This run uses the IHP SG13G2 PDK with a modified .lib file. The gates' delay, capacitance and power values were changed, so the results differ from those of the original IHP SG13G2. The other PDK files (.lef, .gds, wire RC) are unchanged.

[config.mk]
export PLATFORM = ihp-sg13g2
export DESIGN_NAME = matrix_scan_ctrl_flat
export DESIGN_NICKNAME = d
export VERILOG_FILES = /design/src/rtl/matrix_pkg.sv /design/src/rtl/matrix_scan_ctrl_if.sv /design/src/rtl/matrix_fbuf.sv /design/src/rtl/matrix_scan_ctrl.sv /design/src/flat_wrapper.sv
export SDC_FILE = /design/constraint.sdc
export NUM_CORES = 1
export LEC_CHECK = 0
export ABC_AREA = 1
export ABC_CLOCK_PERIOD_IN_PS = 3100
export BUFFER_PORTS_ARGS = -buffer_cell sg13g2_buf_4
export CAP_MARGIN = 20
export CORE_ASPECT_RATIO = 1.75
export CORE_MARGIN = 25
export CORE_UTILIZATION = 55
export DETAILED_ROUTE_END_ITERATION = 8
export GPL_TIMING_DRIVEN = 0
export LIB_FILES = /design/modified/sg13g2_stdcell_typ_1p20V_25C.lib
export PLACE_DENSITY = 0.87
export SYNTH_ARGS = -nofsm -noshare
export SYNTH_HDL_FRONTEND = slang
export SYNTH_SLANG_ARGS = --single-unit
[constraint.sdc]
create_clock -name clk -period 3.1 [get_ports clk]
set_clock_uncertainty 0.2 [all_clocks]
set_input_delay 0.62 -clock clk [delete_from_list [all_inputs] [get_ports clk]]
set_output_delay 0.62 -clock clk [all_outputs]
set_load 0.005 [all_outputs]
[src/rtl/matrix_pkg.sv]
// Shared geometry, FSM state encoding and constants for the LED matrix scan controller.
// No logic here; latency/backpressure are properties of the modules that import it.
package matrix_pkg;
    localparam int NCOL  = 5;
    localparam int NROW  = 7;
    localparam int COL_W = 3;

    localparam logic [COL_W-1:0] LAST_COL = COL_W'(NCOL - 1);
    localparam logic [NCOL-1:0]  GND_OFF  = '1;
    localparam logic [NCOL-1:0]  GND_ONE  = NCOL'(1);

    typedef enum logic [1:0] {
        ST_IDLE,
        ST_BLANK,
        ST_DRIVE
    } scan_state_e;
endpackage

[src/rtl/matrix_scan_ctrl_if.sv]
// Frame-producer/pin-side bundle of the scan controller: buffer writes, swap handshake, matrix pins.
// Pure wiring; master is the frame producer, slave is the scan controller.
interface matrix_scan_ctrl_if;
    import matrix_pkg::*;

    logic             enable;
    logic             wr_en;
    logic [COL_W-1:0] wr_col;
    logic [NROW-1:0]  wr_data;
    logic             swap_req;
    logic             swap_ack;
    logic             frame_start;
    logic [NCOL-1:0]  gnd;
    logic [NROW-1:0]  row;

    modport master (
        output enable, wr_en, wr_col, wr_data, swap_req,
        input  swap_ack, frame_start, gnd, row
    );

    modport slave (
        input  enable, wr_en, wr_col, wr_data, swap_req,
        output swap_ack, frame_start, gnd, row
    );
endinterface

[src/rtl/matrix_fbuf.sv]
// Double-buffered NCOL x NROW frame store: one write port into the back bank, combinational front read.
// Writes land at the clock edge with no backpressure; out-of-range columns are dropped.
module matrix_fbuf
    import matrix_pkg::*;
(
    input  logic             clk,
    input  logic             rst_n,
    input  logic             i_fsel,
    input  logic             i_wr_en,
    input  logic [COL_W-1:0] i_wr_col,
    input  logic [NROW-1:0]  i_wr_data,
    input  logic [COL_W-1:0] i_rd_col,
    output logic [NROW-1:0]  o_rd_data
);
    logic [NROW-1:0] r_bank [2][NCOL];

    // The back bank is always the one not selected by i_fsel at this edge.
    always_ff @(posedge clk or negedge rst_n) begin
        if (!rst_n) begin
            for (int b = 0; b < 2; b++) begin
                for (int c = 0; c < NCOL; c++) begin
                    r_bank[b][c] <= '0;
                end
            end
        end else if (i_wr_en && (i_wr_col <= LAST_COL)) begin
            r_bank[~i_fsel][i_wr_col] <= i_wr_data;
        end
    end

    assign o_rd_data = (i_rd_col <= LAST_COL) ? r_bank[i_fsel][i_rd_col] : '0;
endmodule

[src/rtl/matrix_scan_ctrl.sv]
// Paced column scan of the LED matrix with blanking and frame-boundary buffer swap.
// All outputs registered (one cycle after the deciding edge); no backpressure, enable low idles the scan.
module matrix_scan_ctrl
    import matrix_pkg::*;
#(
    parameter int DWELL = 1000,
    parameter int BLANK = 16
) (
    input  logic              clk,
    input  logic              rst_n,
    matrix_scan_ctrl_if.slave bus
);
    localparam int CNT_MAX = (DWELL > BLANK) ? DWELL : BLANK;
    localparam int CNT_W   = $clog2(CNT_MAX + 1);
    localparam logic [CNT_W-1:0] DWELL_LAST = CNT_W'(DWELL - 1);
    localparam logic [CNT_W-1:0] BLANK_LAST = CNT_W'(BLANK - 1);

    scan_state_e      r_state, w_state_nxt;
    logic [CNT_W-1:0] r_cnt, w_cnt_nxt;
    logic [COL_W-1:0] r_col, w_col_nxt;
    logic             r_fsel, w_fsel_nxt;
    logic             r_swap_pend, w_swap_pend_nxt;
    logic             r_swap_ack, w_swap_ack_nxt;
    logic             r_frame_start, w_frame_start_nxt;
    logic [NCOL-1:0]  r_gnd, w_gnd_nxt;
    logic [NROW-1:0]  r_row, w_row_nxt;
    logic [NROW-1:0]  w_front_dat;

    matrix_fbuf u_fbuf (
        .clk       (clk),
        .rst_n     (rst_n),
        .i_fsel    (r_fsel),
        .i_wr_en   (bus.wr_en),
        .i_wr_col  (bus.wr_col),
        .i_wr_data (bus.wr_data),
        .i_rd_col  (w_col_nxt),
        .o_rd_data (w_front_dat)
    );

    always_ff @(posedge clk or negedge rst_n) begin
        if (!rst_n) begin
            r_state       <= ST_IDLE;
            r_cnt         <= '0;
            r_col         <= '0;
            r_fsel        <= 1'b0;
            r_swap_pend   <= 1'b0;
            r_swap_ack    <= 1'b0;
            r_frame_start <= 1'b0;
            r_gnd         <= GND_OFF;
            r_row         <= '0;
        end else begin
            r_state       <= w_state_nxt;
            r_cnt         <= w_cnt_nxt;
            r_col         <= w_col_nxt;
            r_fsel        <= w_fsel_nxt;
            r_swap_pend   <= w_swap_pend_nxt;
            r_swap_ack    <= w_swap_ack_nxt;
            r_frame_start <= w_frame_start_nxt;
            r_gnd         <= w_gnd_nxt;
            r_row         <= w_row_nxt;
        end
    end

    always_comb begin
        w_state_nxt       = r_state;
        w_cnt_nxt         = r_cnt;
        w_col_nxt         = r_col;
        w_fsel_nxt        = r_fsel;
        w_swap_pend_nxt   = r_swap_pend | bus.swap_req;
        w_swap_ack_nxt    = 1'b0;
        w_frame_start_nxt = 1'b0;

        if (!bus.enable) begin
            w_state_nxt = ST_IDLE;
            w_cnt_nxt   = '0;
            w_col_nxt   = '0;
        end else begin
            case (r_state)
                ST_IDLE: begin
                    w_state_nxt       = ST_BLANK;
                    w_cnt_nxt         = '0;
                    w_col_nxt         = '0;
                    w_frame_start_nxt = 1'b1;
                end
                ST_BLANK: begin
                    if (r_cnt == BLANK_LAST) begin
                        w_state_nxt = ST_DRIVE;
                        w_cnt_nxt   = '0;
                    end else begin
                        w_cnt_nxt = r_cnt + 1'b1;
                    end
                end
                ST_DRIVE: begin
                    if (r_cnt == DWELL_LAST) begin
                        w_state_nxt = ST_BLANK;
                        w_cnt_nxt   = '0;
                        if (r_col == LAST_COL) begin
                            // Frame boundary: a request arriving on this very edge waits for the next frame.
                            w_col_nxt         = '0;
                            w_frame_start_nxt = 1'b1;
                            if (r_swap_pend) begin
                                w_fsel_nxt      = ~r_fsel;
                                w_swap_pend_nxt = bus.swap_req;
                                w_swap_ack_nxt  = 1'b1;
                            end
                        end else begin
                            w_col_nxt = r_col + 1'b1;
                        end
                    end else begin
                        w_cnt_nxt = r_cnt + 1'b1;
                    end
                end
                default: w_state_nxt = ST_IDLE;
            endcase
        end
    end

    // Output decode kept separate so the front-buffer read does not loop back into the FSM block.
    always_comb begin
        w_gnd_nxt = GND_OFF;
        w_row_nxt = '0;
        if (w_state_nxt == ST_DRIVE) begin
            w_gnd_nxt = ~(GND_ONE << w_col_nxt);
            w_row_nxt = w_front_dat;
        end
    end

    assign bus.gnd         = r_gnd;
    assign bus.row         = r_row;
    assign bus.frame_start = r_frame_start;
    assign bus.swap_ack    = r_swap_ack;
endmodule

[src/flat_wrapper.sv]
// flat-port wrapper written by rule: the top's interface ports become plain ports
module matrix_scan_ctrl_flat import matrix_pkg::*;
#(
    parameter int DWELL = 1000,
    parameter int BLANK = 16
)
  (clk, rst_n, bus_enable, bus_wr_en, bus_wr_col, bus_wr_data, bus_swap_req, bus_swap_ack, bus_frame_start, bus_gnd, bus_row);
  matrix_scan_ctrl_if bus_i ();
  input  logic clk;
  input  logic rst_n;
  input wire logic [$bits(bus_i.enable)-1:0] bus_enable;
  input wire logic [$bits(bus_i.wr_en)-1:0] bus_wr_en;
  input wire logic [$bits(bus_i.wr_col)-1:0] bus_wr_col;
  input wire logic [$bits(bus_i.wr_data)-1:0] bus_wr_data;
  input wire logic [$bits(bus_i.swap_req)-1:0] bus_swap_req;
  output wire logic [$bits(bus_i.swap_ack)-1:0] bus_swap_ack;
  output wire logic [$bits(bus_i.frame_start)-1:0] bus_frame_start;
  output wire logic [$bits(bus_i.gnd)-1:0] bus_gnd;
  output wire logic [$bits(bus_i.row)-1:0] bus_row;
  assign bus_i.enable = bus_enable;
  assign bus_i.wr_en = bus_wr_en;
  assign bus_i.wr_col = bus_wr_col;
  assign bus_i.wr_data = bus_wr_data;
  assign bus_i.swap_req = bus_swap_req;
  assign bus_swap_ack = bus_i.swap_ack;
  assign bus_frame_start = bus_i.frame_start;
  assign bus_gnd = bus_i.gnd;
  assign bus_row = bus_i.row;
  matrix_scan_ctrl #(.DWELL(DWELL), .BLANK(BLANK)) u_core (.clk(clk), .rst_n(rst_n), .bus(bus_i));
endmodule
[ihp-sg13g2_excerpts/config.mk]
# Some lines of ihp-sg13g2/config.mk
# A value set with ?= is a default, which the design's own settings replace.
export DONT_USE_CELLS += \
sg13g2_lgcp_1 \
sg13g2_sighold \
sg13g2_slgcp_1 \
sg13g2_dfrbp_2
export MIN_ROUTING_LAYER    ?= Metal2
export MAX_ROUTING_LAYER    ?= Metal5
[ihp-sg13g2_excerpts/tech.lef]
# Some lines of ihp-sg13g2/lef/sg13g2_tech.lef
LAYER Metal2
  TYPE ROUTING ;
  DIRECTION VERTICAL ;
  PITCH 0.48 ;
  WIDTH 0.20 ;
END Metal2
LAYER Metal3
  TYPE ROUTING ;
  DIRECTION HORIZONTAL ;
  PITCH 0.42 ;
  WIDTH 0.20 ;
END Metal3
LAYER Metal4
  TYPE ROUTING ;
  DIRECTION VERTICAL ;
  PITCH 0.48 ;
  WIDTH 0.20 ;
END Metal4
LAYER Metal5
  TYPE ROUTING ;
  DIRECTION HORIZONTAL ;
  PITCH 0.42 ;
  WIDTH 0.20 ;
END Metal5
# Some lines of ihp-sg13g2/lef/sg13g2_stdcell.lef
SITE CoreSite
  CLASS CORE ;
  SIZE 0.48 BY 3.78 ;
END CoreSite
[ihp-sg13g2_excerpts/setRC.tcl]
# Some lines of ihp-sg13g2/setRC.tcl
# kohm/um and pF/um, for estimates until the routed wires are extracted.
set_layer_rc -layer Metal2 -resistance 2.53519E-03 -capacitance 1.69121E-04
set_layer_rc -layer Metal3 -resistance 1.54329E-03 -capacitance 1.82832E-04
set_layer_rc -layer Metal4 -resistance 6.31424E-04 -capacitance 1.66454E-04
set_layer_rc -layer Metal5 -resistance 6.84051E-04 -capacitance 8.57431E-05
set_wire_rc -signal -resistance 2.07259E-03 -capacitance 1.73072E-04
set_wire_rc -clock -resistance 2.48603E-03 -capacitance 1.44812E-04
[ihp-sg13g2_excerpts/modified/cells.lib]
/* modified .lib (not the original values) */
/* Excerpt of the modified library that the flow read. It holds, for a selection of cell families,
   the type with the most instances after synthesis (run 1). Some cells of the worst setup path
   after synthesis (run 1) are included. Delay tables are given for some arcs of that path, cut to
   the rows and columns near its slews and loads. Of an arc's conditions, only those that set its
   delay on the path are kept. The other tables are samples, cut to their first index points. Other
   cells, attributes and tables are omitted. */
/* /design/modified/sg13g2_stdcell_typ_1p20V_25C.lib (modified) */
library (sg13g2_stdcell_typ_1p20V_25C) {
  delay_model : table_lookup;
  capacitive_load_unit (1,pf);
  leakage_power_unit : "1pW";
  time_unit : "1ns";
  voltage_unit : "1V";
  nom_voltage : 1.2;
  power_lut_template (POWER_7x7ds1) {
    variable_1 : input_transition_time;
    variable_2 : total_output_net_capacitance;
  }
  lu_table_template (TIMING_DELAY_7x7ds1) {
    variable_1 : input_net_transition;
    variable_2 : total_output_net_capacitance;
  }
  power_lut_template (passive_POWER_7x1ds1) {
    variable_1 : input_transition_time;
  }
  cell (sg13g2_a21oi_1) {
    area : 9.072;
    cell_leakage_power : 177.439;
    pin (Y) {
      direction : "output";
      function : "!((A1*A2)+B1)";
      timing () {
        related_pin : "B1";
        timing_sense : negative_unate;
        timing_type : combinational;
        when : "(A1 * !A2)";
        cell_fall (TIMING_DELAY_7x7ds1) {
          index_1 ("0.0186, 0.0966");
          index_2 ("0.001, 0.0234");
          values ( \
            "0.0271585, 0.0907108", \
            "0.0537392, 0.147038" \
          );
        }
      }
    }
    pin (A1) {
      direction : "input";
      capacitance : 0.00247141;
    }
    pin (A2) {
      direction : "input";
      capacitance : 0.00250058;
    }
    pin (B1) {
      direction : "input";
      capacitance : 0.0023602;
    }
  }
  cell (sg13g2_and2_1) {
    area : 9.072;
    cell_leakage_power : 331.64;
    pin (X) {
      direction : "output";
      function : "(A*B)";
      timing () {
        related_pin : "A";
        timing_sense : positive_unate;
        timing_type : combinational;
        cell_rise (TIMING_DELAY_7x7ds1) {
          index_1 ("0.0186, 0.0966");
          index_2 ("0.001, 0.0234");
          values ( \
            "0.0716013, 0.145889", \
            "0.106366, 0.181705" \
          );
        }
      }
    }
    pin (A) {
      direction : "input";
      capacitance : 0.00236458;
    }
    pin (B) {
      direction : "input";
      capacitance : 0.00235859;
    }
  }
  cell (sg13g2_buf_1) {
    area : 7.2576;
    cell_leakage_power : 244.904;
    pin (X) {
      direction : "output";
      function : "A";
    }
    pin (A) {
      direction : "input";
      capacitance : 0.00178808;
    }
  }
  cell (sg13g2_buf_2) {
    area : 9.072;
    pin (X) {
      direction : "output";
      function : "A";
      timing () {
        related_pin : "A";
        timing_sense : positive_unate;
        timing_type : combinational;
        cell_fall (TIMING_DELAY_7x7ds1) {
          index_1 ("0.0186, 0.0966, 0.174");
          index_2 ("0.001, 0.0468");
          values ( \
            "0.0726468, 0.145856", \
            "0.115821, 0.190577", \
            "0.144207, 0.221229" \
          );
        }
      }
    }
    pin (A) {
      direction : "input";
      capacitance : 0.00206922;
    }
  }
  cell (sg13g2_dfrbpq_1) {
    area : 48.9888;
    cell_leakage_power : 1056.77;
    pin (Q) {
      direction : "output";
      function : "IQ";
      timing () {
        related_pin : "CLK";
        timing_sense : non_unate;
        timing_type : rising_edge;
        cell_rise (TIMING_DELAY_7x7ds1) {
          index_1 ("0.0186, 0.0966");
          index_2 ("0.001, 0.0234, 0.039");
          values ( \
            "0.165691, 0.234849, 0.280764", \
            "0.205516, 0.275284, 0.321322" \
          );
        }
      }
    }
    pin (CLK) {
      direction : "input";
      capacitance : 0.00249271;
      internal_power () {
        rise_power (passive_POWER_7x1ds1) {
          index_1 ("0.0186, 0.0966, 0.174");
          values ( \
            "0.00839557, 0.00810198, 0.00812204" \
          );
        }
      }
    }
    pin (D) {
      direction : "input";
      capacitance : 0.00127766;
    }
    pin (RESET_B) {
      direction : "input";
      capacitance : 0.00457799;
    }
    ff (IQ,IQN) {
      clear : "RESET_B'";
      clocked_on : "CLK";
      next_state : "D";
    }
  }
  cell (sg13g2_inv_1) {
    area : 5.4432;
    cell_leakage_power : 94.5048;
    pin (Y) {
      direction : "output";
      function : "!(A)";
      timing () {
        related_pin : "A";
        timing_sense : negative_unate;
        timing_type : combinational;
        cell_rise (TIMING_DELAY_7x7ds1) {
          index_1 ("0.0186, 0.0966");
          index_2 ("0.001, 0.0234");
          values ( \
            "0.0312583, 0.129043", \
            "0.0605468, 0.193616" \
          );
        }
      }
    }
    pin (A) {
      direction : "input";
      capacitance : 0.00266673;
    }
  }
  cell (sg13g2_nand2_1) {
    area : 7.2576;
    cell_leakage_power : 108.869;
    pin (Y) {
      direction : "output";
      function : "!(A*B)";
      timing () {
        related_pin : "A";
        timing_sense : negative_unate;
        timing_type : combinational;
        cell_rise (TIMING_DELAY_7x7ds1) {
          index_1 ("0.0186, 0.0966, 0.174");
          index_2 ("0.001, 0.0234, 0.039");
          values ( \
            "0.0327139, 0.125079, 0.187338", \
            "0.0629361, 0.186499, 0.250979", \
            "0.0780182, 0.235164, 0.307345" \
          );
        }
      }
      internal_power () {
        related_pin : "B";
        rise_power (POWER_7x7ds1) {
          index_1 ("0.0186, 0.0966");
          index_2 ("0.001, 0.0234, 0.039");
          values ( \
            "0.00189897, 0.0020426, 0.00201857", \
            "0.00175046, 0.00191008, 0.00191514" \
          );
        }
      }
    }
    pin (A) {
      direction : "input";
      capacitance : 0.00288593;
    }
    pin (B) {
      direction : "input";
      capacitance : 0.00297812;
    }
  }
  cell (sg13g2_nor2_1) {
    area : 7.2576;
    cell_leakage_power : 177.456;
    pin (Y) {
      direction : "output";
      function : "!(A+B)";
    }
    pin (A) {
      direction : "input";
      capacitance : 0.00206766;
    }
    pin (B) {
      direction : "input";
      capacitance : 0.00198496;
    }
  }
  cell (sg13g2_nor3_2) {
    area : 16.3296;
    pin (Y) {
      direction : "output";
      function : "!(A+B+C)";
      timing () {
        related_pin : "B";
        timing_sense : negative_unate;
        timing_type : combinational;
        cell_rise (TIMING_DELAY_7x7ds1) {
          index_1 ("0.0186, 0.0966");
          index_2 ("0.001, 0.0468, 0.078");
          values ( \
            "0.0808719, 0.336744, 0.508306", \
            "0.111555, 0.37311, 0.54535" \
          );
        }
      }
    }
    pin (A) {
      direction : "input";
      capacitance : 0.00391659;
    }
    pin (B) {
      direction : "input";
      capacitance : 0.00391122;
    }
    pin (C) {
      direction : "input";
      capacitance : 0.00378886;
    }
  }
  cell (sg13g2_o21ai_1) {
    area : 9.072;
    cell_leakage_power : 312.801;
    pin (Y) {
      direction : "output";
      function : "!((A1+A2)*B1)";
      timing () {
        related_pin : "B1";
        timing_sense : negative_unate;
        timing_type : combinational;
        when : "(!A1 * A2)";
        cell_rise (TIMING_DELAY_7x7ds1) {
          index_1 ("0.0186, 0.0966");
          index_2 ("0.001, 0.0234, 0.039");
          values ( \
            "0.0225417, 0.0893222, 0.13429", \
            "0.0429931, 0.12664, 0.172586" \
          );
        }
        cell_fall (TIMING_DELAY_7x7ds1) {
          index_1 ("0.0186, 0.0966");
          index_2 ("0.001, 0.0234");
          values ( \
            "0.0262579, 0.107862", \
            "0.0441341, 0.141818" \
          );
        }
      }
      internal_power () {
        related_pin : "B1";
        rise_power (POWER_7x7ds1) {
          index_1 ("0.0186, 0.0966");
          index_2 ("0.001, 0.0234, 0.039");
          values ( \
            "0.00127734, 0.0016647, 0.00165895", \
            "0.00116167, 0.00148667, 0.00151607" \
          );
        }
      }
    }
    pin (A1) {
      direction : "input";
      capacitance : 0.0028321;
    }
    pin (A2) {
      direction : "input";
      capacitance : 0.0028061;
    }
    pin (B1) {
      direction : "input";
      capacitance : 0.00269609;
    }
  }
  cell (sg13g2_xnor2_1) {
    area : 14.5152;
    cell_leakage_power : 504.447;
    pin (Y) {
      direction : "output";
      function : "!(A^B)";
      timing () {
        related_pin : "A";
        timing_sense : non_unate;
        timing_type : combinational;
        cell_rise (TIMING_DELAY_7x7ds1) {
          index_1 ("0.0186, 0.0966");
          index_2 ("0.001, 0.0234");
          values ( \
            "0.0870338, 0.298264", \
            "0.1311, 0.349733" \
          );
        }
      }
    }
    pin (A) {
      direction : "input";
      capacitance : 0.00404769;
    }
    pin (B) {
      direction : "input";
      capacitance : 0.00366358;
    }
  }
}
The following results are with the modified .lib, not the original.
### The excerpt's cells in the synthesized netlist (run 1)

Instances and area
* o21ai_1: count 112, area of all instances 1016.1 µm²
* dfrbpq_1: count 101, area of all instances 4947.9 µm²
* nand2_1: count 64, area of all instances 464.5 µm²
* nor2_1: count 63, area of all instances 457.2 µm²
* inv_1: count 39, area of all instances 212.3 µm²
* a21oi_1: count 33, area of all instances 299.4 µm²
* and2_1: count 22, area of all instances 199.6 µm²
* buf_1: count 15, area of all instances 108.9 µm²
* nor3_2: count 7, area of all instances 114.3 µm²
* xnor2_1: count 4, area of all instances 58.1 µm²
* buf_2: count 2, area of all instances 18.1 µm²
* types not in the excerpt (14): count 91, area of all instances 934.4 µm²
* total: count 553, area of all instances 8830.7 µm²

### Slew, load and delay along the worst setup path after synthesis (run 1)

Ideal clock, no wire load.

* path kind: input port to flip-flop
* input arrival: 0.6200 ns

Arcs
* buf_2: timing arc A->X, edges fall->fall, input slew 0.0000 ns, load 0.0244 pF, cell delay 0.0995 ns
* inv_1: timing arc A->Y, edges fall->rise, input slew 0.0584 ns, load 0.0109 pF, cell delay 0.0975 ns
* a21oi_1: timing arc B1->Y, edges rise->fall, input slew 0.0890 ns, load 0.0041 pF, cell delay 0.0638 ns
* o21ai_1: timing arc B1->Y, edges fall->rise, input slew 0.0718 ns, load 0.0039 pF, cell delay 0.0467 ns
* nor2_2: timing arc A->Y, edges rise->fall, input slew 0.0699 ns, load 0.0157 pF, cell delay 0.0812 ns
* nor2_2: timing arc A->Y, edges fall->rise, input slew 0.0562 ns, load 0.0069 pF, cell delay 0.0864 ns
* buf_8: timing arc A->X, edges rise->rise, input slew 0.0619 ns, load 0.0300 pF, cell delay 0.1051 ns
* inv_4: timing arc A->Y, edges rise->fall, input slew 0.0360 ns, load 0.0060 pF, cell delay 0.0352 ns
* nor3_2: timing arc B->Y, edges fall->rise, input slew 0.0213 ns, load 0.0069 pF, cell delay 0.1148 ns
* buf_8: timing arc A->X, edges rise->rise, input slew 0.1286 ns, load 0.0207 pF, cell delay 0.1330 ns
* o21ai_1: timing arc B1->Y, edges rise->fall, input slew 0.0345 ns, load 0.0026 pF, cell delay 0.0360 ns
* o21ai_1: timing arc B1->Y, edges fall->rise, input slew 0.0342 ns, load 0.0013 pF, cell delay 0.0275 ns

* data arrival time: 1.5466 ns
* required time: 2.7688 ns
* path slack: 1.2222 ns

The following results are with the modified .lib, not the original.
==> run metrics, run 1 <==
result of the run=finished, violations left; failing checks=fanout limit; P per Cell Area=roughly 250 nW/µm²; htree depth=4; number of failing setup endpoints in the final timing report=0; final hold violation count=0; capturing point of the worst reg2reg path=u_core.bus.row[5]$_DFF_PN0_; startpoint of the lowest-slack register-to-register path=u_core.r_cnt[8]$_DFFE_PN0P_; slew at the pin closest to its max-slew limit=0.309 ns; Post-Syn Area=between 8000 and 9000 µm²; standard-cell rows=43; clock slew at reported path FFs=0.03 ns; DIE WIDTH=146 µm; post-detailed-route via-to-cell ratio=6.63; number of nets with antenna violations after routing=0; RSZ-0062 raised after global routing=false; drt pass-1 iters=5; worst reg2reg setup slack=0.86 ns; leftover overflow at the end of global routing=0; height of the chip=218 µm; cell count after placement=approximately 620; most common flop cell mapped by yosys=dfrbpq_1; number of well taps=0; Worst setup EP type=flop; worst min-delay path startpoint=u_core.u_fbuf.r_bank[62]$_DFFE_PN0P_; post-layout min period=2.24 ns; Final Max Slew Viols=0; Yosys warnings=1; final clock period utilization by the worst path=0.721; first-iteration detailed-routing DRC count=390; number of global-route vias before repair=just over 4000; Maximum Capacitance Violations=0; number of buffers created by CTS=17; cells on worst reg2reg path=11; commonest non-fill, non-tap cells in the layout=112 x o21ai_1, 101 x dfrbpq_1, 64 x nand2_1; antenna violations before repair=0; wire length reported by the detailed router=18.3 mm; net count of the mapped netlist=568; full die area=31700 µm²; remaining design rule violation count=0; leakage dissipation=between 700 and 800 nW; TritonCTS sink count=between 100 and 150; fraction of final layout cells with drive strength greater than 1=0.121; net total in the final layout=~660; clock insertion delay at the later pin of the skew report=0.33 ns; non-filler instance count after layout=652; worst slew margin relative to its limit=0.877; count of buffers added by post-CTS timing repair for setup=0; Sum Neg Setup Slack=0 ns; clock tree root buffer cell=buf_8; data arrival time of the worst path=~2.2 ns; largest net degree at the start of global routing=17; initial core utilization=0.572; WP data required=3.10 ns; FF+latch count, synth=between 100 and 150; global-route usage over all layers=0.0804; number of inserted diodes=0; hold-fix buffers at CTS=0; post-detailed-route wirelength per cell=28.0 µm; TritonCTS clock tree=built; Layout Area Growth over Synthesis=17.2%; VDD IR-drop max=about 0.0033 V; pins over their fanout limit=1; fraction of the yosys area taken by sequential cells=0.560; Max clock buf depth=2; mean area per synthesized cell=roughly 16 µm²; count of mapped cells out of synthesis=553; area of the placeable core=15400 µm²; class of the tightest hold or removal check=reg2reg; io pins=29; commonest non-fill, non-tap cell in the layout=o21ai_1; PostCTS Resize Cnt=0; port buffer count=27; Worst Path Class, Setup=reg2reg; final HPWL from detailed placement=14.2 mm; number of distinct standard cells referenced by the synthesized netlist=25; peak clock frequency supported by timing=447 MHz; global-route wire length before repair=28.1 mm; startpoint type of the worst setup path=flop; critical-path maximum fanout=8; via count=4326; placer's final routability congestion estimate=~0.53; Hold Path Sink=u_core.u_fbuf.r_bank[62]$_DFFE_PN0P_; hold path cells=2
==> layout make-up <==
class	instances	area (µm²)
Multi-Input combinational cell	383	3360
Timing Repair Buffer	71	711
Clock inverter	11	59.9
Sequential cell	101	4950
Clock buffer	17	749
Buffer	24	265
Fill cell	741	5100
Inverter	45	259
==> registers in the layout, summed over array words and instances, names as in the netlist, 2 cells and up <==
| register | flops |
|---|---|
| u_core.bus.row | 7 |
| u_core.u_fbuf.r_bank | 70 |
| u_core.r_col | 3 |
| u_core.r_state | 2 |
| u_core.bus.gnd | 5 |
| u_core.r_cnt | 10 |
==> stage by stage <==
step | hold slack (ns) | cell area [µm²] | power [mW] | worst slack, ns | util
2_1_floorplan | 0.0847 | 8830 | 1.55 | 1.22 | -
3_3_place_gp | 0.0962 | 9220 | 1.60 | 0.827 | 0.597
3_5_place_dp | 0.101 | 9540 | 1.62 | 0.642 | 0.618
4_1_cts | 0.113 | 10400 | 2.57 | 0.883 | 0.670
5_1_grt | 0.136 | 10400 | 2.63 | 0.678 | 0.670
6_report | 0.116 | 10400 | 2.56 | 0.865 | 0.670
==> cell usage after synthesis, types with 2 or more instances <==
library cell / instances / share of area
o21ai_1: 112 / 0.12
dfrbpq_1: 101 / 0.56
nand2_1: 64 / 0.053
nor2_1: 63 / 0.052
inv_1: 39 / 0.024
a21oi_1: 33 / 0.034
and2_1: 22 / 0.023
nor2b_1: 22 / 0.023
nand2b_1: 21 / 0.022
buf_1: 15 / 0.012
nor3_1: 13 / 0.013
nand2_2: 8 / 0.0099
nor3_2: 7 / 0.013
inv_2: 5 / 0.0041
buf_8: 4 / 0.011
nand3_1: 4 / 0.0041
nor2_2: 4 / 0.0049
xnor2_1: 4 / 0.0066
buf_4: 3 / 0.0049
nand3b_1: 3 / 0.0043
buf_2: 2 / 0.0021
==> logic make-up after synthesis <==
| family | count (synthesis) | share of synthesized area |
|---|---|---|
| AO/OA/AOI/OAI | 146 | 0.150 |
| XOR/XNOR | 4 | 0.00657 |
| buffers and inverters | 69 | 0.0594 |
| flip-flops | 101 | 0.560 |
| AND/OR/NAND/NOR | 233 | 0.223 |
==> per-layer routing <==
metal	vias up	global-route usage	wire length, µm
Metal3	219	0.0967	6510
Metal4	2	0.0111	1640
Metal5	-	0	2
Metal2	2024	0.231	10100
Metal1	2081	-	-
==> where the power goes <==
part,switching [mW],internal [mW]
Clock,0.334,0.611
Sequential,0.0336,1.44
Combinational,0.0760,0.0618
Total,0.443,2.11
==> worst max-delay path, stage by stage, from the launching register on <==
cell	delay (ns)
dfrbpq_1	0.23
inv_1	0.09
nor2_1	0.16
nand2_1	0.13
nor3_2	0.26
inv_2	0.10
o21ai_1	0.10
nand3b_1	0.32
nand2_2	0.11
buf_4	0.14
buf_1	0.18
o21ai_1	0.09
==> worst max-delay path by stage <==
stage / from / end / slack (ns) / cells past startpoint
detailed placement: bus_wr_col[2] / u_core.u_fbuf.r_bank[39]$_DFFE_PN0P_ / 0.64 / 10
finish: u_core.r_cnt[8]$_DFFE_PN0P_ / u_core.bus.row[5]$_DFF_PN0_ / 0.86 / 11
global route: u_core.r_cnt[8]$_DFFE_PN0P_ / u_core.bus.row[1]$_DFF_PN0_ / 0.68 / 11
CTS: u_core.r_cnt[0]$_DFFE_PN0P_ / u_core.bus.row[6]$_DFF_PN0_ / 0.88 / 11
floorplan: bus_enable / u_core.bus.row[0]$_DFF_PN0_ / 1.22 / 12
global placement: bus_enable / u_core.bus.row[3]$_DFF_PN0_ / 0.83 / 9
Power figures use the tool's default switching activity.
==> run 2, diff against run 1 <==
ABC_AREA = 0   (was 1)
ABC_CLOCK_PERIOD_IN_PS = 1900   (was 3100)
CORE_UTILIZATION = 54   (was 55)
PLACE_DENSITY = 0.89   (was 0.87)
clock period = 1.9 ns   (was 3.1 ns; I/O delays follow)
The following results are with the modified .lib, not the original.
==> run 2 against run 1 <==
Effect of this change: the flow finishes with violations (fanout limit, setup timing); sequential share of layout area decreased by 1.6 points; critical path depth is the same; routed wire length rose by 3.5%; sequential cell count did not move; worst hold slack got worse by 0.072 ns; register-to-register slack got worse by 1.1 ns; via count shrank 12%; synthesized cell count is 32% lower; final cell count down 22%; design area increased by 3.8%; first-iteration DRC count down 11%; count of clock-buffer cells in the layout did not move; critical path type unchanged; largest cell class unchanged.
==> run metrics, run 2 <==
result of the run=finished, violations left; failing checks=fanout limit, setup timing; initial core utilization=0.551; capturing point of the worst reg2reg path=u_core.bus.row[6]$_DFF_PN0_; number of nets with antenna violations after routing=0; crit path setup slack, layout=-0.275 ns; via count=~3800; net count of the mapped netlist=between 300 and 400; commonest non-fill, non-tap cell in the layout=dfrbpq_1; TritonCTS clock tree=built; wire length reported by the detailed router=~19 mm; Final Cell Area=10700 µm²; worst setup path start=u_core.r_state[0]$_DFF_PN0_; DIE WIDTH=about 150 µm; largest net degree at the start of global routing=17; critical-path maximum fanout=8; Layout Area Growth over Synthesis=22.9%; Metal2 wire length=10.5 mm; most common flop cell mapped by yosys=dfrbpq_1; highest routing layer actually used=Metal5; placer's final routability congestion estimate=approximately 0.50; FF+latch count, synth=101; number of well taps=0; data arrival time of the worst path=2.15 ns; antenna violations before repair=0; htree depth=4; Metal4 wire length=approximately 2.2 mm; top cells by count, synth=101 x dfrbpq_1, 77 x mux2_1, 27 x nand2_1; RSZ-0062 raised after global routing=true; Maximum Capacitance Violations=0; final hold violation count=0; startpoint type of the worst setup path=flop; Metal3 layer wire length in the routed design=6.16 mm; global-route wire length before repair=roughly 26 mm; drt pass-1 iters=5; worst slew margin relative to its limit=0.857; post-detailed-route via-to-cell ratio=7.43; pins over their fanout limit=1; Worst setup EP type=flop; share of Yosys cell area claimed by the top area cell type=0.566; port buffer count=19; leakage dissipation=798 nW; clock tree root buffer cell=buf_8; Final Max Slew Viols=0; clock slew at reported path FFs=0.03 ns; VDD IR-drop max=0.00499 V; post-detailed-route wirelength per cell=roughly 37 µm; commonest non-fill, non-tap cells in the layout=93 x dfrbpq_1, 86 x buf_1, 77 x mux2_1; register bank with the most flops=u_core.u_fbuf.r_bank; mean area per synthesized cell=23.1 µm²; number of global-route vias before repair=3492; fraction of the yosys area taken by sequential cells=0.566; global-route usage over all layers=0.0763; full die area=31900 µm²; Max clock buf depth=2; leftover overflow at the end of global routing=0; number of inserted diodes=0; cells on worst reg2reg path=11; clock insertion delay at the later pin of the skew report=0.32 ns; slew at the pin closest to its max-slew limit=0.357 ns; Yosys warnings=1; count leader, synth=dfrbpq_1; class of the tightest hold or removal check=in2reg; final clock period utilization by the worst path=1.14; first-iteration detailed-routing DRC count=347; top cells by area, synth=dfrbpq_1 57%, mux2_1 16%, mux4_1 6.1%, nand2_1 2.2%, buf_1 1.7%; P per Cell Area=423 nW/µm²; count of mapped cells out of synthesis=378; final HPWL from detailed placement=12.1 mm; remaining design rule violation count=0; height of the chip=218 µm; placed cell areas=about 9300 µm²; number of buffers created by CTS=17; post-layout min period=between 2 and 2.5 ns; TritonCTS sink count=101; startpoint of the lowest-slack register-to-register path=u_core.r_state[0]$_DFF_PN0_; io pins=29; number of flip-flops under the largest register name=70; number of failing setup endpoints in the final timing report=12; area of the placeable core=15900 µm²; Sum Neg Setup Slack=-2.18 ns; Worst setup endpoint=u_core.bus.row[6]$_DFF_PN0_; fraction of final layout cells with drive strength greater than 1=0.212; Post-Syn Area=8750 µm²; worst reg2reg setup slack=-0.28 ns; number of distinct standard cells referenced by the synthesized netlist=37; net total in the final layout=516; Worst Path Class, Setup=reg2reg; hold-fix buffers at CTS=0; WP data required=1.88 ns; peak clock frequency supported by timing=approximately 460 MHz; leading area contributor after synthesis=dfrbpq_1; standard-cell rows=44
-- run 2: cell count changes after synthesis, moves of 17 or more --
cell	change
o21ai_1	-102
mux2_1	+77
nor2_1	-46
nand2_1	-37
a21oi_1	-29
inv_1	-25
and2_1	-17
nand2b_1	-17
-- run 2: cells by family after synthesis --
kind of cell              count (synthesis)  synth area share
AOI/OAI and AO/OA                        28            0.0329
xor gates and xnor gates                  8            0.0133
buffers and inverters                    49            0.0599
DFF                                     101             0.566
muxes                                    91             0.221
and+or+nand+nor                         101             0.107
-- run 2: final cells by class --
cell class,instances,area (µm²)
Timing Repair Buffer,109,1180
Buffer,30,365
Inverter,14,81.6
Clock inverter,11,59.9
Clock buffer,17,749
Sequential cell,101,4960
Multi-Input combinational cell,228,3350
Fill cell,636,5140
-- run 2: worst min path at each step --
stage | startpoint | cells past startpoint | slack (ns) | end
floorplan | u_core.u_fbuf.r_bank[22]$_DFFE_PN0P_ | 1 | 0.1 | u_core.u_fbuf.r_bank[22]$_DFFE_PN0P_
global placement | u_core.u_fbuf.r_bank[24]$_DFFE_PN0P_ | 1 | 0.10 | u_core.u_fbuf.r_bank[24]$_DFFE_PN0P_
detailed placement | u_core.u_fbuf.r_bank[9]$_DFFE_PN0P_ | 1 | 0.11 | u_core.u_fbuf.r_bank[9]$_DFFE_PN0P_
CTS | bus_swap_req | 2 | 0.02 | u_core.r_swap_pend$_DFF_PN0_
global route | bus_swap_req | 2 | 0.02 | u_core.r_swap_pend$_DFF_PN0_
finish | bus_swap_req | 2 | 0.04 | u_core.r_swap_pend$_DFF_PN0_
-- run 2: metal layers --
metal,vias to the layer above,track usage
Metal5,-,0
Metal2,1831,0.223
Metal4,2,0.0109
Metal1,1691,-
Metal3,267,0.0888
-- run 2: per-stage QoR --
step                power (mW)   util  cells  worst slack [ns]  hold slack (ns)
finish                    4.55  0.676    510            -0.275           0.0432
global route              4.68  0.676    510            -0.377           0.0202
CTS                       4.52  0.658    487            -0.140           0.0221
detailed placement        2.97  0.584    433             -1.05            0.108
global placement          2.92  0.568    397            -0.345            0.104
floorplan                 2.83      -    378           0.00874           0.0950
-- run 2: worst max-delay path: stages (launching register included) --
cell,delay [ns]
dfrbpq_1,0.22
buf_1,0.15
buf_2,0.19
nand3_1,0.18
o21ai_1,0.08
or3_2,0.20
buf_16,0.11
buf_16,0.09
buf_1,0.10
mux4_1,0.21
a22oi_1,0.16
nand2_2,0.13
-- run 2: timing repair --
| item | 4_1_cts | 5_1_grt |
|---|---|---|
| hold endpoints to repair | 0 | 0 |
| endpoints found under the setup margin | 14 | 17 |
| gates resized for setup | 41 | 28 |
| setup buffers | 30 | 27 |
| pin swaps | 22 | 19 |
-- run 2: power by group --
group / internal, mW / total [mW] / switching [mW]
Combinational: 0.196 / 0.354 / 0.157
Sequential: 2.51 / 2.64 / 0.126
Clock: 0.997 / 1.56 / 0.562
Total: 3.70 / 4.55 / 0.845
==> run 3, diff against run 2 <==
ABC_CLOCK_PERIOD_IN_PS = 2700   (was 1900)
CORE_UTILIZATION = 55   (was 54)
PLACE_DENSITY = 0.87   (was 0.89)
clock period = 2.7 ns   (was 1.9 ns; I/O delays follow)
The following results are with the modified .lib, not the original.
==> run 3 against run 2 <==
Effect of this change: clock power is 31% lower; first-iteration DRC count is 31% lower; global-route usage is 0.73 points lower; largest power group unchanged; worst setup slack better by 0.52 ns; utilization is 1.8 points lower; sequential power is 30% lower; sequential share of layout area is 2.7 points higher; non-clock buffer count is 48 lower; the run ends with fanout limit unresolved; via count is 14% lower; sequential cell count stayed put; critical path depth is 3 higher; routed wire length is 18% lower.
==> run metrics, run 3 (synthesis gave the netlist of run 2 again) <==
RSZ-0062 raised after global routing=false; number of well taps=0; critical-path maximum fanout=8; TritonCTS sink count=101; peak clock frequency supported by timing=408 MHz; htree depth=4; Layout Area Growth over Synthesis=15.6%; wire length reported by the detailed router=15.5 mm; Max clock buf depth=2; leftover overflow at the end of global routing=0; number of filler instances in the final layout=650; Sum Neg Setup Slack=0 ns; WP data required=2.68 ns; clock tree root buffer cell=buf_8; slew at the pin closest to its max-slew limit=0.322 ns; via count=3254; Placement Setup Slack=-0.419 ns; failing checks=fanout limit; area taken by flip-flops and latches=about 5000 µm²; final clock period utilization by the worst path=0.908; commonest non-fill, non-tap cells in the layout=101 x dfrbpq_1, 77 x mux2_1, 54 x buf_1; cell occurring most often along the worst timing path=buf_2; number of flip-flops under the largest register name=70; largest net degree at the start of global routing=17; pins over their fanout limit=1; initial core utilization=0.569; area of the placeable core=15400 µm²; crit path setup slack, layout=roughly 0.25 ns; number of global-route vias before repair=approximately 3300; global-route usage over all layers=0.0690; Final Max Slew Viols=0; startpoint type of the worst setup path=flop; P per Cell Area=313 nW/µm²; final hold violation count=0; total area of multi-input combinational cells=3270 µm²; data arrival time of the worst path=2.43 ns; post-detailed-route wirelength per cell=33.5 µm; result of the run=finished, violations left; TritonCTS clock tree=built; Design Power=between 3 and 4 mW; global-route wire length before repair=24.0 mm; port buffer count=19; leakage dissipation=777 nW; VDD IR-drop max=0.00600 V; standard-cell rows=43; number of inserted diodes=0; clock insertion delay at the later pin of the skew report=0.32 ns; remaining design rule violation count=0; Worst Path Class, Setup=reg2reg; drt pass-1 iters=4; sequence of cells on the critical path=buf_4 > nand2b_1 > nor3_1 > buf_2 > buf_2 > and3_1 > or3_2 > buf_16 > buf_4 > buf_16 > buf_2 > mux4_1 > nand2_2 > nand2_1; post-layout min period=2.45 ns; fraction of final layout cells with drive strength greater than 1=0.134; height of the chip=217 µm; number of buffers created by CTS=17; largest stage delay on the critical path=0.25 ns; number of nets with antenna violations after routing=0; Maximum Capacitance Violations=0; number of failing setup endpoints in the final timing report=0; final HPWL from detailed placement=11.0 mm; class of the tightest hold or removal check=reg2reg; antenna violations before repair=0; register bank with the most flops=u_core.u_fbuf.r_bank; DIE WIDTH=145 µm; net total in the final layout=468; full die area=31500 µm²; io pins=29; worst slew margin relative to its limit=0.872; Hold WS=0.116 ns; clock slew at reported path FFs=0.03 ns; placer's final routability congestion estimate=around 0.50; post-detailed-route via-to-cell ratio=roughly 7.0; commonest non-fill, non-tap cell in the layout=dfrbpq_1; Worst setup EP type=flop; crit path max-delay cell type=mux4_1; first-iteration detailed-routing DRC count=~240
run 3: cell count changes in the layout (fill, tap and decap cells not counted), moves of 5 or more:
cell / delta
buf_1: -32
buf_2: -12
buf_8: -5
dfrbpq_1: +8
dfrbpq_2: -8
nand2_1: +12
nand2_2: -12
run 3: area by class of cell:
type                            instances  area share
Clock inverter                         11     0.00592
Inverter                               14     0.00753
Sequential cell                       101       0.489
Buffer                                 35      0.0443
Timing Repair Buffer                   56      0.0551
Multi-Input combinational cell        228       0.324
Clock buffer                           17      0.0741
run 3: routing by layer:
layer	global-route usage	vias up	wire (µm)
Metal1	-	1593	-
Metal2	0.193	1531	8490
Metal3	0.0900	130	5820
Metal4	0.00513	0	1180
Metal5	0	-	0
run 3: through the flow:
step	std cells	cell area, µm²	util
after floorplan	378	8750	-
after global placement	397	9020	0.587
after detailed placement	431	9270	0.603
after CTS	459	10100	0.656
after global routing	462	10100	0.658
final	462	10100	0.658
run 3: path summary, 6_finish.rpt:
path | from | to | slack [ns] | cells after the start
hold / removal | u_core.u_fbuf.r_bank[1]$_DFFE_PN0P_ | u_core.u_fbuf.r_bank[1]$_DFFE_PN0P_ | 0.12 | 1
min in group asynchronous | rst_n | u_core.r_state[1]$_DFF_PN0_ | 0.64 | 3
hold reg to reg | u_core.u_fbuf.r_bank[1]$_DFFE_PN0P_ | u_core.u_fbuf.r_bank[1]$_DFFE_PN0P_ | 0.12 | 1
setup reg to reg | u_core.r_cnt[4]$_DFFE_PN0P_ | u_core.bus.row[5]$_DFF_PN0_ | 0.25 | 14
max in group asynchronous | rst_n | u_core.r_cnt[6]$_DFFE_PN0P_ | 1.18 | 4
setup / recovery | u_core.r_cnt[4]$_DFFE_PN0P_ | u_core.bus.row[5]$_DFF_PN0_ | 0.25 | 14
run 3: critical path: cells and delay by family, from the launching register on:
family                 cells  cell delay (ns)
buffers and inverters      7             0.95
and+or+nand+nor            6             0.72
muxes                      1             0.25
DFF                        1             0.18
run 3: timing repair:
| action | CTS | global route |
|---|---|---|
| endpoints found under the setup margin | 3 | 6 |
| hold buffers | 0 | 0 |
| setup buffers | 0 | 3 |
| hold endpoints to repair | 0 | 0 |
| pin swaps | 0 | 0 |
| resized for setup | 2 | 3 |
run 3: report_power, final:
group | switching [mW] | internal (mW)
combinational | 0.0954 | 0.138
sequential | 0.0809 | 1.77
clock | 0.383 | 0.701
